===== config.mk =====
export PLATFORM = ihp-sg13g2
export DESIGN_NAME = coax_rx_buffer_flat
export DESIGN_NICKNAME = d
export VERILOG_FILES = /design/src/rtl/coax_rx_buffer_if.sv /design/src/rtl/coax_rx_buffer.sv /design/src/flat_wrapper.sv
export SDC_FILE = /design/constraint.sdc
export NUM_CORES = 1
export LEC_CHECK = 0
export BUFFER_PORTS_ARGS = -buffer_cell sg13g2_buf_2
export CORE_UTILIZATION = 55
export DETAILED_ROUTE_END_ITERATION = 10
export PLACE_DENSITY_LB_ADDON = 0.2
export RECOVER_POWER = 25
export SYNTH_ARGS = -nofsm -noshare
export SYNTH_HDL_FRONTEND = slang
export SYNTH_SLANG_ARGS = --single-unit

===== constraint.sdc =====
create_clock -name clk -period 1.2 [get_ports clk]
set_input_delay 0 -clock clk [delete_from_list [all_inputs] [get_ports clk]]
set_output_delay 0 -clock clk [all_outputs]
set_load 0.01 [all_outputs]

===== src/rtl/coax_rx_buffer_if.sv =====
`default_nettype none
// +--------------------------------------------------------------------------+
// | coax_rx_buffer_if : coax_rx capture side and host read side bundle       |
// | Rev 1.0                                                                  |
// +--------------------------------------------------------------------------+
interface coax_rx_buffer_if #(
  parameter int DEPTH = 16
) ();
  localparam int AW = $clog2(DEPTH);

  logic [9:0]  rx_data;
  logic        rx_data_available;
  logic        rx_error;
  logic        rx_read;
  logic        read;
  logic [9:0]  data;
  logic        data_error;
  logic        data_available;
  logic        full;
  logic [AW:0] level;

  modport slave (
    input  rx_data, rx_data_available, rx_error, read,
    output rx_read, data, data_error, data_available, full, level
  );

  modport master (
    output rx_data, rx_data_available, rx_error, read,
    input  rx_read, data, data_error, data_available, full, level
  );
endinterface
`default_nettype wire


===== src/rtl/coax_rx_buffer.sv =====
`default_nettype none
// +--------------------------------------------------------------------------+
// | coax_rx_buffer : FWFT FIFO draining coax_rx words and in-band error marks |
// | Rev 1.0                                                                  |
// +--------------------------------------------------------------------------+
module coax_rx_buffer #(
  parameter int DEPTH = 16
) (
  input  wire logic         clk,
  input  wire logic         reset,
  coax_rx_buffer_if.slave   bus
);
  localparam int AW = $clog2(DEPTH);
  localparam logic [AW:0] c_FULL_LEVEL = (AW+1)'(DEPTH);
  localparam logic [0:0]  c_IDLE = 1'b0;
  localparam logic [0:0]  c_WAIT = 1'b1;

  logic [10:0]   r_mem [DEPTH];
  logic [AW-1:0] r_wr_ptr;
  logic [AW-1:0] r_rd_ptr;
  logic [AW:0]   r_level;
  logic [0:0]    r_state;
  logic [0:0]    w_next_state;
  logic          r_err_pending;
  logic          r_error_q;
  logic          r_read_q;

  logic w_full;
  logic w_empty;
  logic w_pop;
  logic w_push_ok;
  logic w_wr_err;
  logic w_wr_data;
  logic w_push;
  logic w_err_rise;

  assign w_full     = (r_level == c_FULL_LEVEL);
  assign w_empty    = (r_level == '0);
  assign w_pop      = bus.read & ~r_read_q & ~w_empty;
  assign w_push_ok  = ~w_full | w_pop;
  assign w_err_rise = bus.rx_error & ~r_error_q;
  assign w_push     = w_wr_err | w_wr_data;

  always_ff @(posedge clk or negedge reset) begin
    if (!reset) begin
      r_state <= c_IDLE;
    end else begin
      r_state <= w_next_state;
    end
  end

  always_comb begin
    w_next_state = r_state;
    case (r_state)
      c_IDLE: if (w_wr_data) w_next_state = c_WAIT;
      c_WAIT: if (!bus.rx_data_available) w_next_state = c_IDLE;
      default: w_next_state = c_IDLE;
    endcase
  end

  // Error markers win over data; the reset term keeps rx_read low while held in reset.
  always_comb begin
    w_wr_err  = 1'b0;
    w_wr_data = 1'b0;
    if (r_state == c_IDLE && reset) begin
      if (r_err_pending) begin
        w_wr_err  = w_push_ok;
      end else begin
        w_wr_data = bus.rx_data_available & w_push_ok;
      end
    end
    bus.rx_read = w_wr_data;
  end

  always_ff @(posedge clk) begin
    if (w_push) begin
      r_mem[r_wr_ptr] <= w_wr_err ? {1'b1, 10'b0} : {1'b0, bus.rx_data};
    end
  end

  always_ff @(posedge clk or negedge reset) begin
    if (!reset) begin
      r_wr_ptr      <= '0;
      r_rd_ptr      <= '0;
      r_level       <= '0;
      r_err_pending <= 1'b0;
      r_error_q     <= 1'b0;
      r_read_q      <= 1'b0;
    end else begin
      r_error_q <= bus.rx_error;
      r_read_q  <= bus.read;
      // A fresh edge landing in the cycle the old marker is written stays pending.
      r_err_pending <= w_err_rise | (r_err_pending & ~w_wr_err);
      if (w_push) r_wr_ptr <= r_wr_ptr + AW'(1);
      if (w_pop)  r_rd_ptr <= r_rd_ptr + AW'(1);
      case ({w_push, w_pop})
        2'b10:   r_level <= r_level + (AW+1)'(1);
        2'b01:   r_level <= r_level - (AW+1)'(1);
        default: r_level <= r_level;
      endcase
    end
  end

  assign bus.data           = w_empty ? 10'b0 : r_mem[r_rd_ptr][9:0];
  assign bus.data_error     = w_empty ? 1'b0  : r_mem[r_rd_ptr][10];
  assign bus.data_available = ~w_empty;
  assign bus.full           = w_full;
  assign bus.level          = r_level;
endmodule
`default_nettype wire

===== src/flat_wrapper.sv =====
// flat-port wrapper written by rule: the top's interface ports become plain ports
module coax_rx_buffer_flat 
#(
  parameter int DEPTH = 16
)
  (clk, reset, bus_rx_data, bus_rx_data_available, bus_rx_error, bus_read, bus_rx_read, bus_data, bus_data_error, bus_data_available, bus_full, bus_level);
  coax_rx_buffer_if #(.DEPTH(DEPTH)) bus_i ();
  input  wire logic clk;
  input  wire logic reset;
  input wire logic [$bits(bus_i.rx_data)-1:0] bus_rx_data;
  input wire logic [$bits(bus_i.rx_data_available)-1:0] bus_rx_data_available;
  input wire logic [$bits(bus_i.rx_error)-1:0] bus_rx_error;
  input wire logic [$bits(bus_i.read)-1:0] bus_read;
  output wire logic [$bits(bus_i.rx_read)-1:0] bus_rx_read;
  output wire logic [$bits(bus_i.data)-1:0] bus_data;
  output wire logic [$bits(bus_i.data_error)-1:0] bus_data_error;
  output wire logic [$bits(bus_i.data_available)-1:0] bus_data_available;
  output wire logic [$bits(bus_i.full)-1:0] bus_full;
  output wire logic [$bits(bus_i.level)-1:0] bus_level;
  assign bus_i.rx_data = bus_rx_data;
  assign bus_i.rx_data_available = bus_rx_data_available;
  assign bus_i.rx_error = bus_rx_error;
  assign bus_i.read = bus_read;
  assign bus_rx_read = bus_i.rx_read;
  assign bus_data = bus_i.data;
  assign bus_data_error = bus_i.data_error;
  assign bus_data_available = bus_i.data_available;
  assign bus_full = bus_i.full;
  assign bus_level = bus_i.level;
  coax_rx_buffer #(.DEPTH(DEPTH)) u_core (.clk(clk), .reset(reset), .bus(bus_i));
endmodule

=== After elaboration in Yosys (flattened, before gate mapping) ===
Memory sizes are Yosys's and may differ from the RTL's.
Index checks and enable logic that the tools add are counted.

* Logic and storage cells: 45
* Memory bits (writable): 176
* Memories: 1
* Bits in registers: 17

{| class="wikitable"
|+ Memory list
! name !! words !! bits a word !! rd ports !! clocked after memory_dff !! wr ports !! line !! source
|-
| u_core.r_mem || 16 || 11 || 1 || 0 || 1 || coax_rx_buffer.sv:18 || <nowiki>logic [10:0] r_mem [DEPTH];</nowiki>
|}

* Mux-type cells: 13
* Equality and inequality tests: 3
* Reduce and logical (&&, ||, !) cells: 3
* Bitwise gates (word level): 14
* Add/sub/neg operators: 4

{| class="wikitable"
|+ Operator list
! cell !! count
|-
| 2-to-1 mux 11 bit || 1
|-
| 2-to-1 mux 10 bit || 1
|-
| one-hot mux 5 bit (2 select lines) || 1
|-
| 2-to-1 mux 1 bit || 9
|-
| adder 4 x 1 -> 4 bit (second input constant) || 2
|-
| NOT 1 bit || 6
|-
| adder 5 x 1 -> 5 bit (second input constant) || 1
|-
| bitwise AND 1 bit || 5
|-
| equality test 5 bit (second input constant) || 1
|-
| zero test 5 bit || 1
|-
| subtractor 5 x 1 -> 5 bit (second input constant) || 1
|-
| OR 1 bit || 3
|-
| equality test 2 x 1 -> 1 bit (second input constant) || 1
|-
| equality test 2 bit (second input constant) || 1
|-
| one-hot mux 1 bit (2 select lines) || 1
|-
| nonzero test 2 bit || 1
|-
| logical AND 1 bit || 1
|}

=== Logic depth before layout (Yosys ltp) ===
Gate-level depths: netlist (run 1).

* Word-level depth: 10
* Mapped depth: 10

=== Worst setup path before layout (run 1) ===
Ideal clock, no wire load.

* Kind: register to register
* From: register u_core.r_level[0], in the netlist u_core.bus.level[0]
* To: memory u_core.r_mem[11][2]
* Arrival time: 1.182 ns
* Stages on the path, launching flop included: 9
* Setup slack: -0.104 ns
* Clock period less this slack: 1.304 ns
* Cells stage by stage: dfrbpq_1 > buf_4 > nor4_2 > and3_1 > buf_8 > nor2_2 > nand3_1 > buf_2 > mux2_1

* Word-level cells in the longest chain between the ends: 10
* Elaborated cells on any way between the ends: 15
* Classes of those cells: eq/ne (1); mux (7); bitwise (6); reduce/logical (1)

{| class="wikitable"
|+ Ends and longest elaborated chain
! what !! line !! source
|-
| start, declared || coax_rx_buffer.sv:21 || <nowiki>logic [AW:0] r_level;</nowiki>
|-
| start signal, assigned || coax_rx_buffer.sv:97 || <nowiki>2'b10: r_level <= r_level + (AW+1)'(1);</nowiki>
|-
| start signal, assigned || coax_rx_buffer.sv:98 || <nowiki>2'b01: r_level <= r_level - (AW+1)'(1);</nowiki>
|-
| start signal, assigned || coax_rx_buffer.sv:99 || <nowiki>default: r_level <= r_level;</nowiki>
|-
| zero test 5 bit || coax_rx_buffer.sv:38 || <nowiki>assign w_empty = (r_level == '0);</nowiki>
|-
| NOT 1 bit || coax_rx_buffer.sv:39 || <nowiki>assign w_pop = bus.read & ~r_read_q & ~w_empty;</nowiki>
|-
| bitwise AND 1 bit || coax_rx_buffer.sv:39 ||
|-
| OR 1 bit (*) || coax_rx_buffer.sv:40 || <nowiki>assign w_push_ok = ~w_full | w_pop;</nowiki>
|-
| bitwise AND 1 bit || coax_rx_buffer.sv:69 || <nowiki>w_wr_data = bus.rx_data_available & w_push_ok;</nowiki>
|-
| 2-to-1 mux 1 bit || coax_rx_buffer.sv:66 || <nowiki>if (r_err_pending) begin</nowiki>
|-
| 2-to-1 mux 1 bit || coax_rx_buffer.sv:65 || <nowiki>if (r_state == c_IDLE && reset) begin</nowiki>
|-
| OR 1 bit || coax_rx_buffer.sv:42 || <nowiki>assign w_push = w_wr_err | w_wr_data;</nowiki>
|-
| 2-to-1 mux 1 bit || coax_rx_buffer.sv:76 || <nowiki>if (w_push) begin</nowiki>
|-
| 2-to-1 mux 1 bit || coax_rx_buffer.sv:77 || <nowiki>r_mem[r_wr_ptr] <= w_wr_err ? {1'b1, 10'b0} : {1'b0, bus.rx_data};</nowiki>
|-
| end, declared || coax_rx_buffer.sv:18 ||
|}

Mark *: on every way between the ends. The rest lies on a longest branch, timed or not.

=== Final worst setup path (run 1) ===
* From: register u_core.r_rd_ptr[0]
* To: output bus_data[6]

* Word-level cells in the longest chain between the ends: 2

{| class="wikitable"
|+ Ends and longest elaborated chain
! what !! line !! source
|-
| start, declared || coax_rx_buffer.sv:20 || <nowiki>logic [AW-1:0] r_rd_ptr;</nowiki>
|-
| start signal, assigned || coax_rx_buffer.sv:95 || <nowiki>if (w_pop) r_rd_ptr <= r_rd_ptr + AW'(1);</nowiki>
|-
| memory (16 x 11 bit) || - ||
|-
| 2-to-1 mux 10 bit || coax_rx_buffer.sv:104 || <nowiki>assign bus.data = w_empty ? 10'b0 : r_mem[r_rd_ptr][9:0];</nowiki>
|-
| end, declared || flat_wrapper.sv:15 || <nowiki>output wire logic [$bits(bus_i.data)-1:0] bus_data;</nowiki>
|}

No other way between the ends.

==> results of run 1 <==
==> repair_timing <==
action / 4_1_cts / 5_1_grt
endpoints found under the hold margin: 47 / 0
setup endpoints to repair: 193 / 196
hold buffers: 13 / 0
setup buffers: 21 / 20
gates resized for setup: 77 / 41
pin swaps: 10 / 11
==> sequential cells by signal (all words and copies together) (netlist names) <==
name,flops
u_core.r_error_q,1
u_core.r_state,1
u_core.r_read_q,1
u_core.r_wr_ptr,4
u_core.r_err_pending,1
u_core.r_mem,176
u_core.r_rd_ptr,4
u_core.bus.level,5
==> power groups by stage <==
stage                     sequential, µW  combinational (µW)  clock (µW)
after floorplan                    13200                5710           0
after global placement             13500                7460           0
after detailed placement           13700                7580           0
after CTS                          13600                8060        5990
after global routing               13800                8950        6260
final                              13600                8420        5930
==> metal layers <==
layer   vias to the layer above  part of all wire  global-route usage
Metal4                        0             0.020             0.00100
Metal3                       85              0.44               0.144
Metal1                     3050                 -                   -
Metal2                     2732              0.54               0.230
Metal5                        -                 0                   0
==> how the worst max path moves through the flow <==
| stage | to | slack [ns] | cells past startpoint |
|---|---|---|---|
| 2_1_floorplan | u_core.r_mem[13][6] | -0.08 | 10 |
| 3_3_place_gp | u_core.r_mem[3][7] | -0.17 | 7 |
| 3_5_place_dp | u_core.r_mem[13][3] | -0.20 | 7 |
| 4_1_cts | bus_data[3] | -0.32 | 8 |
| 5_1_grt | bus_data[3] | -0.40 | 8 |
| 6_report | bus_data[6] | -0.30 | 8 |
==> stage by stage <==
step	cell area, µm²	setup TNS [ns]
2_1_floorplan	18300	-6.26
3_3_place_gp	19100	-16.95
4_1_cts	21600	-19.21
3_5_place_dp	19100	-20.20
5_1_grt	22000	-39.35
6_report	22000	-24.72
==> placed cells by master (no fill, tap or decap), types with 13 or more instances in the layout <==
cell	netlist	routed
buf_16	0	28
nor2_1	21	19
buf_2	27	58
mux2_1	189	189
dlygate4sd3_1	0	13
buf_8	15	89
mux4_1	44	44
tiehi	1	176
dfrbpq_1	193	187
nor2b_2	3	16
buf_1	15	58
==> critical path, stage by stage, from the launching register on <==
cell	delay (ns)
dfrbpq_2	0.21
buf_8	0.10
buf_16	0.08
buf_4	0.07
mux4_1	0.20
nor2b_2	0.11
a21oi_2	0.04
a221oi_1	0.18
buf_2	0.13
==> kinds of logic after synthesis <==
logic type             after synthesis
AO/OA/AOI/OAI                       31
XOR/XNOR                            12
flip-flops                         193
buffers and inverters               73
multiplexers                       233
other                                1
AND/OR/NAND/NOR                     86
==> layout make-up <==
cell class | instances | area (µm²) | area share
tie | 176 | 1280 | 0.0579
inverter | 8 | 45.4 | 0.00206
multi-input combinational | 362 | 6570 | 0.298
timing repair buffer | 206 | 3170 | 0.144
clock buffer | 51 | 1520 | 0.0689
sequential | 193 | 9470 | 0.429
clock inverter | 1 | 5.44 | 0.000247
==> impl_summary.txt, run 1 <==
----------------------------------------------------
[Timing]
  Worst relative slew slack ... 0.883
  Share of the clock period used by the worst path after layout ... 1.25
  Final worst slack ... -0.295 ns
  Hold violation count in the final report ... 0
  RSZ-0062 raised after global routing ... yes
  Worst Tran Pin Value ... 0.292 ns
  Max Slew Vio Count ... 0
  Worst Hold Slack ... 0.0272 ns
  Setup skew after layout ... 0.00687 ns
  Number of max-fanout violations in the final report ... 1
  Highest achievable clock rate ... 0.669 GHz
  Setup violation total in the final timing report ... 189
  Time the worst path needs with I/O delays and setup ... 1.50 ns

[Setup path]
  Crit start category ... flip-flop
  Reg-to-reg slack, setup ... -0.18 ns
  Crit path required time ... 1.20 ns
  Path depth of the worst reg2reg path ... 7
  Crit Reg-Reg Startpoint ... u_core.r_state
  Launching instance or port of the critical path ... u_core.r_rd_ptr[0]
  Crit path DAT ... 1.50 ns
  Capture instance of the worst register-to-register path ... u_core.r_mem[13][3]
  Element type at the critical path end ... output pin
  Setup Crit Path Kind ... flip-flop to output pin
  Maximum fanout along the worst path ... 5

[Floorplanning]
  Width of the die ... 210 µm
  Tap Count ... 0
  Overall die area ... 0.0439 mm²
  Placeable Area ... 0.0296 mm²
  Initial Utilization ... 0.566
  Die Ht ... 210 µm
  # IOs ... 34
  # rows ... 45

[Synth]
  Cell types with the largest area share after synthesis ... dfrbpq_1 (56%), mux2_1 (20%), mux4_1 (10%), buf_8 (2.1%), buf_2 (1.5%)
  Count of cell types in the netlist ... 31
  Primary flip-flop cell chosen by synthesis mapping ... dfrbpq_1
  Synth Instances ... 629
  Largest family of logic cells by synthesized area ... multiplexers
  Post-synth top area cell ... dfrbpq_1
  Synth top area share ... 0.564
  Combined area of all synthesized cells ... 0.0168 mm²
  Xor-xnor portion of the synthesized cell area ... 0.0104
  Synth warn ... 1
  Post-synthesis register bit count ... 193
  Part of the Yosys area used for sequential elements ... 0.564
  Simple-gate portion of the synthesized area ... 0.0478
  Most numerous cell types in the synthesized netlist ... dfrbpq_1 (193), mux2_1 (189), mux4_1 (44)
  Avg Cell Area, Syn ... 26.6 µm²
  Multiplexer fraction of the synthesized cell area ... 0.305
  Most instantiated library cell after synthesis ... dfrbpq_1
  Fraction of the mapped netlist area in compound gates ... 0.0209

[Status]
  Outcome ... finished, violations left
  Violated checks ... max-fanout violations, negative setup slack

[Drt]
  Final ANT Viol Nets ... 0
  Starting DRT DRC Count ... 272
  Post-detailed-route wirelength per cell ... 30.1 µm
  Routed WL ... 30,000 µm
  Wire length on Metal2 ... 16,300 µm
  Pre-antenna DRT Iters ... 4
  WL Metal4 ... 599 µm
  Remaining design rule violation count ... 0
  Routed Metal3 length ... 13,200 µm
  Vias/cell ... 5.88
  Total number of vias ... 5,867

[Power]
  Power share of the clock group ... 0.212
  Net switching power ... 6150 µW
  Overall Power ... 28,000 µW
  Switching power share of the total ... 0.220
  Internal power ... 21,800 µW
  Static leakage ... 0.686 µW
  Worst voltage drop across the vdd grid ... 18,400 µV
  Power per standard cell area ... 1270 mW/mm²
  Combinational share of power ... 0.301
  Flop pwr share ... 0.487

[Final layout]
  Final core area utilization ... 0.744
  Non-filler cells in the finished layout ... 997
  Share of layout cells above drive strength 1 ... 0.236
  Filler Cells Inserted ... 1,097
  Final nets ... 1,011
  Final antenna diode count ... 0
  Layout Area Growth over Synthesis ... 31.5%

[Placement]
  Post-DP HPWL ... 21,500 µm
  Placed Cells ... 898
  Pre-CTS worst setup slack ... -0.198 ns
  GPL Wtd Cong ... 0.499
  Port Buf Inserts ... 33

[Job]
  Max-capacitance violation count ... 0

[Worst hold path]
  Cell depth of the worst min-delay path ... 4
  Hold Path Sink ... u_core.r_mem[1][7]
  Start point of the worst hold path ... bus_rx_data[7]
  Path type of the worst min-delay path ... input pin to flip-flop

[GRT]
  First-pass GRT wire length ... 46,400 µm
  Number of antenna violations at the first check in global routing ... 0
  Number of global-route vias before repair ... 6,472
  Largest net degree at the start of global routing ... 17
  Combined global-route utilization of all metal layers ... 0.0912
  Total gr overflow ... 0

[Clocking]
  Clock-pin slew on the worst setup and hold paths ... 0.03 ns
  Number of levels in the clock H-tree ... 5
  Total CTS buffers ... 49
  Clock Sinks ... 193
  Cell at the root of the clock tree ... buf_8
  TritonCTS clock tree ... built
  Skew-Pair Late Insertion Delay ... 0.37 ns
  Number of buffers between clock root and the deepest sink ... 3

----------------------------------------------------
No activity file was read; power rests on OpenSTA's default activity.
==> run 2, diff against run 1 <==
--- a/config.mk
+++ b/config.mk
@@ -14,2 +14,3 @@
 export SYNTH_HDL_FRONTEND = slang
 export SYNTH_SLANG_ARGS = --single-unit
+export TNS_END_PERCENT = 50
==> constraint.sdc (replaced) <==
create_clock -name clk -period 1.2 [get_ports clk]
set_input_delay 0.12 -clock clk [delete_from_list [all_inputs] [get_ports clk]]
set_output_delay 0.12 -clock clk [all_outputs]
set_load 0.01 [all_outputs]
==> impl_summary.txt, run 2 (synthesized netlist as in run 1, its figures left out) <==
----------------------------------------------------
[Timing]
  Worst Tran Pin Value ... 0.273 ns (was 0.292 ns)
  Highest achievable clock rate ... 0.623 GHz (was 0.669 GHz)
  RSZ-0062 raised after global routing ... yes (unchanged)
  Worst relative slew slack ... 0.891 (was 0.883)
  Final worst slack ... -0.406 ns (was -0.295 ns)
  Worst Hold Slack ... 0.0432 ns (was 0.0272 ns)
  Time the worst path needs with I/O delays and setup ... 1.61 ns (was 1.50 ns)
  Setup skew after layout ... 0.00552 ns (was 0.00687 ns)
  Setup violation total in the final timing report ... 191 (was 189)
  Max Slew Vio Count ... 0 (unchanged)
  Setup TNS ... -28.72 ns (was -24.72 ns)
  Hold violation count in the final report ... 0 (unchanged)
  Number of max-fanout violations in the final report ... 1 (unchanged)
  Share of the clock period used by the worst path after layout ... 1.34 (was 1.25)

[Drt]
  WL Metal4 ... 773 µm (was 599 µm)
  Routed Metal3 length ... 12,400 µm (was 13,200 µm)
  Wire length on Metal2 ... 16,500 µm (was 16,300 µm)
  Remaining design rule violation count ... 0 (unchanged)
  Pre-antenna DRT Iters ... 4 (unchanged)
  Post-detailed-route wirelength per cell ... 30.3 µm (was 30.1 µm)
  Final ANT Viol Nets ... 0 (unchanged)
  Vias/cell ... 5.93 (was 5.88)
  Routed WL ... 29,700 µm (was 30,000 µm)
  Starting DRT DRC Count ... 289 (was 272)
  Total number of vias ... 5,810 (was 5,867)

[Power]
  Static leakage ... 0.704 µW (was 0.686 µW)
  Power per standard cell area ... 1270 mW/mm² (about the same)
  Worst voltage drop across the vdd grid ... 15,500 µV (was 18,400 µV)

[Setup path]
  Cell type group with the largest total delay on the critical path ... buffers and inverters (unchanged)
  Critical Path, Cell by Cell ... buf_8 > buf_4 > mux4_1 > mux2_1 > nor2_1 > a221oi_1 > buf_2 (was buf_8 > buf_16 > buf_4 > mux4_1 > nor2b_2 > a21oi_2 > a221oi_1 > buf_2)
  Maximum fanout along the worst path ... 8 (was 5)
  Reg-to-reg slack, setup ... -0.18 ns (about the same)
  Crit path DAT ... 1.49 ns (was 1.50 ns)
  Capture instance of the worst register-to-register path ... u_core.r_mem[10][0] (was u_core.r_mem[13][3])
  Crit path buffers/inverters ... 3 (was 4)
  Worst path slowest cell ... mux4_1 (was dfrbpq_2)
  Path depth of the worst reg2reg path ... 11 (was 7)
  Critical Path Max Stage Delay ... 0.23 ns (was 0.21 ns)
  Crit Reg-Reg Startpoint ... u_core.bus.level[1] (was u_core.r_state)
  Setup Crit Path Kind ... flip-flop to output pin (unchanged)
  Crit start category ... flip-flop (unchanged)
  Element type at the critical path end ... output pin (unchanged)
  Crit path required time ... 1.08 ns (was 1.20 ns)

[Placement]
  Placed Cells ... 897 (was 898)
  Post-DP HPWL ... 21,000 µm (was 21,500 µm)
  GPL Wtd Cong ... 0.496 (was 0.499)
  Port Buf Inserts ... 33 (unchanged)
  Area of placed instances ... 0.0192 mm² (was 0.0191 mm²)

[Job]
  Max-capacitance violation count ... 0 (unchanged)

[Clocking]
  Total CTS buffers ... 49 (unchanged)
  TritonCTS clock tree ... built (unchanged)
  Clock Sinks ... 193 (unchanged)
  Skew-Pair Late Insertion Delay ... 0.38 ns (was 0.37 ns)
  Cell at the root of the clock tree ... buf_8 (unchanged)
  Number of levels in the clock H-tree ... 5 (unchanged)
  Number of buffers between clock root and the deepest sink ... 3 (unchanged)
  Clock-pin slew on the worst setup and hold paths ... 0.03 ns (about the same)

[Floorplanning]
  Width of the die ... 210 µm (unchanged)
  Overall die area ... 0.0439 mm² (unchanged)
  Tap Count ... 0 (unchanged)
  Placeable Area ... 0.0296 mm² (unchanged)
  Initial Utilization ... 0.566 (unchanged)
  # rows ... 45 (unchanged)
  # IOs ... 34 (unchanged)
  Die Ht ... 210 µm (unchanged)

[GRT]
  Total gr overflow ... 0 (unchanged)
  Largest net degree at the start of global routing ... 17 (unchanged)
  First-pass GRT wire length ... 46,000 µm (was 46,400 µm)
  Number of global-route vias before repair ... 6,387 (was 6,472)
  Number of antenna violations at the first check in global routing ... 0 (unchanged)
  Combined global-route utilization of all metal layers ... 0.0907 (was 0.0912)

[Final layout]
  Top register by number of flip-flops ... u_core.r_mem (unchanged)
  Leading cell types in the layout, fill and taps excluded ... mux2_1 (188), dfrbpq_1 (187), tiehi (176) (was mux2_1 (189), dfrbpq_1 (187), tiehi (176))
  Share of layout cells above drive strength 1 ... 0.231 (was 0.236)
  Final nets ... 994 (was 1,011)
  Commonest non-fill, non-tap cell in the layout ... mux2_1 (unchanged)
  Flip-flop count of the largest register after layout ... 176 (unchanged)
  Finished layout cell area ... 0.0217 mm² (was 0.0220 mm²)
  Non-filler cells in the finished layout ... 979 (was 997)
  Final antenna diode count ... 0 (unchanged)
  Layout Area Growth over Synthesis ... 29.5% (was 31.5%)

[Worst hold path]
  Start point of the worst hold path ... bus_rx_data_available (was bus_rx_data[7])
  Hold Path Sink ... u_core.r_state (was u_core.r_mem[1][7])
  Path type of the worst min-delay path ... input pin to flip-flop (unchanged)
  Cell depth of the worst min-delay path ... 3 (was 4)

[Status]
  Violated checks ... max-fanout violations, negative setup slack (unchanged)
  Outcome ... finished, violations left (unchanged)

----------------------------------------------------
## run 2: cell types whose count changed in the layout (fill, tap and decap cells not counted), moves of 2 or more
cell	before	now
buf_4	11	13
buf_2	58	54
a21oi_2	4	2
nor2b_1	8	11
nor2b_2	16	13
dlygate4sd3_1	13	3
a21oi_1	11	13
buf_1	58	55
buf_16	28	25
## run 2: worst max path at each step
stage / from / endpoint / slack [ns] / depth (start not counted)
3_5_place_dp: u_core.bus.level[3] / u_core.r_mem[12][5] / -0.26 / 8
6_report: u_core.r_rd_ptr[0] / bus_data[5] / -0.41 / 7
4_1_cts: u_core.r_rd_ptr[0] / bus_data[5] / -0.43 / 7
3_3_place_gp: u_core.bus.level[3] / u_core.r_mem[8][5] / -0.24 / 8
2_1_floorplan: u_core.bus.level[3] / u_core.r_mem[13][6] / -0.08 / 10
5_1_grt: u_core.r_rd_ptr[0] / bus_data[1] / -0.50 / 6
## run 2: cell type report
type	count	area, µm²
tie cells	176	1280
multi-input cells	362	6540
repair buffers	189	2850
clock inverters	1	5.44
flip-flops and latches	193	9470
clock buffers	50	1510
inverters	8	50.8
fillers	1114	7930
## run 2: routing by layer
layer	global-route usage	up-vias	share of wire
Metal1	-	3016	-
Metal3	0.139	105	0.42
Metal4	0.00220	0	0.026
Metal2	0.232	2689	0.56
Metal5	0	-	0
## run 2: metrics by stage
stage	setup slack [ns]	power, µW	utilization
2_1_floorplan	-0.0834	18900	-
3_3_place_gp	-0.245	20900	0.647
3_5_place_dp	-0.261	21200	0.647
4_1_cts	-0.432	27500	0.725
5_1_grt	-0.500	28700	0.732
6_report	-0.406	27600	0.732
## run 2: tightest hold or removal path, cell delays in order
cell and delay (ns):
buf_2 0.06, buf_1 0.08, a21o_1 0.12
## run 2: what timing repair did
| action | 4_1_cts | 5_1_grt |
|---|---|---|
| pin swaps | 9 | 13 |
| hold buffers | 3 | 0 |
| hold endpoints to repair | 4 | 0 |
| setup buffers | 25 | 10 |
| setup endpoints to repair | 190 | 196 |
| gates resized for setup | 77 | 29 |
## run 2: power by group
group          total, µW  internal (µW)  switching, µW
clock network       5940           3970           1970
logic               8090           5030           3060
registers          13600          12500           1030
total              27600          21500           6060
==> run 3, diff against run 2 <==
- CORE_MARGIN: unset -> 25
- PLACE_DENSITY: unset -> 0.78
- PLACE_DENSITY_LB_ADDON: 0.2 -> unset
- clock period: 1.2 -> 1.4 ns (I/O delays scaled with it)
==> impl_summary.txt, run 3 (synthesized netlist as in run 1, its figures left out) <==
----------------------------------------------------
[Status]
  Outcome ... finished, violations left (unchanged)
  Violated checks ... max-fanout violations, negative setup slack (unchanged)

[Timing]
  Number of max-fanout violations in the final report ... 1 (unchanged)
  RSZ-0062 raised after global routing ... yes (unchanged)
  Time the worst path needs with I/O delays and setup ... 1.64 ns
  Share of the clock period used by the worst path after layout ... 1.17
  Setup skew after layout ... 0.00517 ns (was 0.00552 ns)
  Highest achievable clock rate ... 0.608 GHz
  Worst Hold Slack ... 0.0731 ns (was 0.0432 ns)
  Final worst slack ... -0.245 ns (was -0.406 ns)
  Setup violation total in the final timing report ... 95 (was 191)
  Hold violation count in the final report ... 0 (unchanged)
  Max Slew Vio Count ... 0 (unchanged)
  Setup TNS ... -5.31 ns (was -28.72 ns)
  Worst Tran Pin Value ... 0.332 ns (was 0.273 ns)
  Worst relative slew slack ... 0.868 (was 0.891)

[Floorplanning]
  Initial Utilization ... 0.567 (was 0.566)
  Placeable Area ... 0.0296 mm² (about the same)
  # rows ... 45 (unchanged)
  # IOs ... 34 (unchanged)
  Die Ht ... 225 µm (was 210 µm)
  Overall die area ... 0.0504 mm² (was 0.0439 mm²)
  Tap Count ... 0 (unchanged)
  Width of the die ... 225 µm (was 210 µm)

[Final layout]
  Leading cell types in the layout, fill and taps excluded ... dfrbpq_1 (192), mux2_1 (189), tiehi (176) (was mux2_1 (188), dfrbpq_1 (187), tiehi (176))
  Filler Cells Inserted ... 1,193 (was 1,114)
  Final antenna diode count ... 0 (unchanged)
  Final core area utilization ... 0.703 (was 0.732)
  Top register by number of flip-flops ... u_core.r_mem (unchanged)
  Commonest non-fill, non-tap cell in the layout ... dfrbpq_1 (was mux2_1)
  Share of layout cells above drive strength 1 ... 0.189 (was 0.231)
  Flip-flop count of the largest register after layout ... 176 (unchanged)
  Layout Area Growth over Synthesis ... 23.9% (was 29.5%)
  Final nets ... 964 (was 994)

[Drt]
  Final ANT Viol Nets ... 0 (unchanged)
  Post-detailed-route wirelength per cell ... 32.5 µm (was 30.3 µm)
  Routed WL ... 30,800 µm (was 29,700 µm)
  Starting DRT DRC Count ... 268 (was 289)
  Pre-antenna DRT Iters ... 4 (unchanged)
  Remaining design rule violation count ... 0 (unchanged)
  Vias/cell ... 6.11 (was 5.93)
  Total number of vias ... 5,795 (was 5,810)

[Power]
  Overall Power ... 23,700 µW (was 27,600 µW)
  Power per standard cell area ... 1140 mW/mm² (was 1270 mW/mm²)
  Static leakage ... 0.726 µW (was 0.704 µW)
  Worst voltage drop across the vdd grid ... 13,400 µV (was 15,500 µV)

[GRT]
  Grt Metal3 use ... 0.125 (was 0.139)
  GR peak layer ... Metal2 (unchanged)
  Number of global-route vias before repair ... 6,237 (was 6,387)
  Total gr overflow ... 0 (unchanged)
  First-pass GRT wire length ... 46,600 µm (was 46,000 µm)
  Largest net degree at the start of global routing ... 17 (unchanged)
  Number of antenna violations at the first check in global routing ... 0 (unchanged)
  Routing usage on Metal2 ... 0.206 (was 0.232)
  Metal4 routing resource usage after global routing ... 0 (was 0.00220)
  Combined global-route utilization of all metal layers ... 0.0807 (was 0.0907)

[Clocking]
  Clock Sinks ... 193 (unchanged)
  Number of buffers between clock root and the deepest sink ... 3 (unchanged)
  TritonCTS clock tree ... built (unchanged)
  Number of levels in the clock H-tree ... 5 (unchanged)
  Skew-Pair Late Insertion Delay ... 0.37 ns (was 0.38 ns)
  Clock-pin slew on the worst setup and hold paths ... 0.03 ns (about the same)
  Total CTS buffers ... 49 (unchanged)
  Cell at the root of the clock tree ... buf_8 (unchanged)

[Setup path]
  Crit path required time ... 1.26 ns (was 1.08 ns)
  Path depth of the worst reg2reg path ... 8 (was 11)
  Setup Crit Path Kind ... flip-flop to output pin (unchanged)
  Maximum fanout along the worst path ... 5 (was 8)
  Crit path DAT ... 1.50 ns (was 1.49 ns)
  Crit start category ... flip-flop (unchanged)
  Crit Reg-Reg Startpoint ... u_core.bus.level[0] (was u_core.bus.level[1])
  Element type at the critical path end ... output pin (unchanged)
  Reg-to-reg slack, setup ... -0.15 ns (was -0.18 ns)
  Capture instance of the worst register-to-register path ... u_core.r_mem[13][9] (was u_core.r_mem[10][0])

[Worst hold path]
  Path type of the worst min-delay path ... input pin to flip-flop (unchanged)
  Start point of the worst hold path ... bus_rx_data[3] (was bus_rx_data_available)
  Cell depth of the worst min-delay path ... 3 (unchanged)
  Hold Path Sink ... u_core.r_mem[0][3] (was u_core.r_state)

[Placement]
  Pre-CTS worst setup slack ... -0.0263 ns (was -0.261 ns)
  Post-DP HPWL ... 22,400 µm (was 21,000 µm)
  GPL Wtd Cong ... 0.508 (was 0.496)
  Port Buf Inserts ... 33 (unchanged)

[Job]
  Max-capacitance violation count ... 0 (unchanged)

----------------------------------------------------
==> run 3: where the power goes <==
part	switching, µW	internal [µW]
Clock	1670	3390
Sequential	942	10700
Combinational	2680	4250
==> run 3: worst max-delay path by stage <==
stage | start | end | slack (ns) | depth (start not counted)
2_1_floorplan | u_core.r_rd_ptr[0] | bus_data[4] | 0.08 | 7
3_3_place_gp | u_core.r_rd_ptr[0] | bus_data[7] | 0.01 | 7
3_5_place_dp | u_core.bus.level[0] | u_core.r_mem[7][1] | -0.03 | 8
4_1_cts | u_core.r_rd_ptr[0] | bus_data[6] | -0.28 | 7
5_1_grt | u_core.r_rd_ptr[0] | bus_data[1] | -0.36 | 7
6_report | u_core.r_rd_ptr[0] | bus_data[0] | -0.24 | 8
==> run 3: metal layers <==
layer   share of wire  up-vias  routed length, µm
Metal3           0.43      120              13100
Metal4          0.029        2                884
Metal2           0.54     2716              16800
Metal1              -     2957                  -
Metal5        0.00013        -                  4
==> run 3: per-stage QoR <==
stage | instances | cell area (µm²)
final | 948 | 20800
after CTS | 938 | 20600
after global placement | 881 | 18700
after floorplan | 804 | 18000
after global routing | 948 | 20800
after detailed placement | 881 | 18700
==> run 3: area by class of cell <==
class	instances	area, µm²	area share
timing repair buffer	159	1970	0.0948
tie	176	1280	0.0615
clock inverter	1	5.44	0.000262
inverter	8	43.5	0.00210
clock buffer	49	1500	0.0724
multi-input combinational	362	6520	0.314
sequential	193	9460	0.455
==> run 3: critical path: stages (launching register included) <==
cell and delay (ns):
dfrbpq_2 0.24, buf_1 0.11, buf_8 0.08, buf_8 0.08, mux4_1 0.25, mux2_1 0.15, nor2_1 0.07, a221oi_1 0.05
buf_2 0.11
==> run 3: timing repair <==
item | CTS | global route
hold buffers | 3 | 0
setup buffers | 4 | 11
cloned | 0 | 0
resized for setup | 34 | 37
setup endpoints to repair | 47 | 182
pin swaps | 3 | 11
endpoints found under the hold margin | 4 | 0
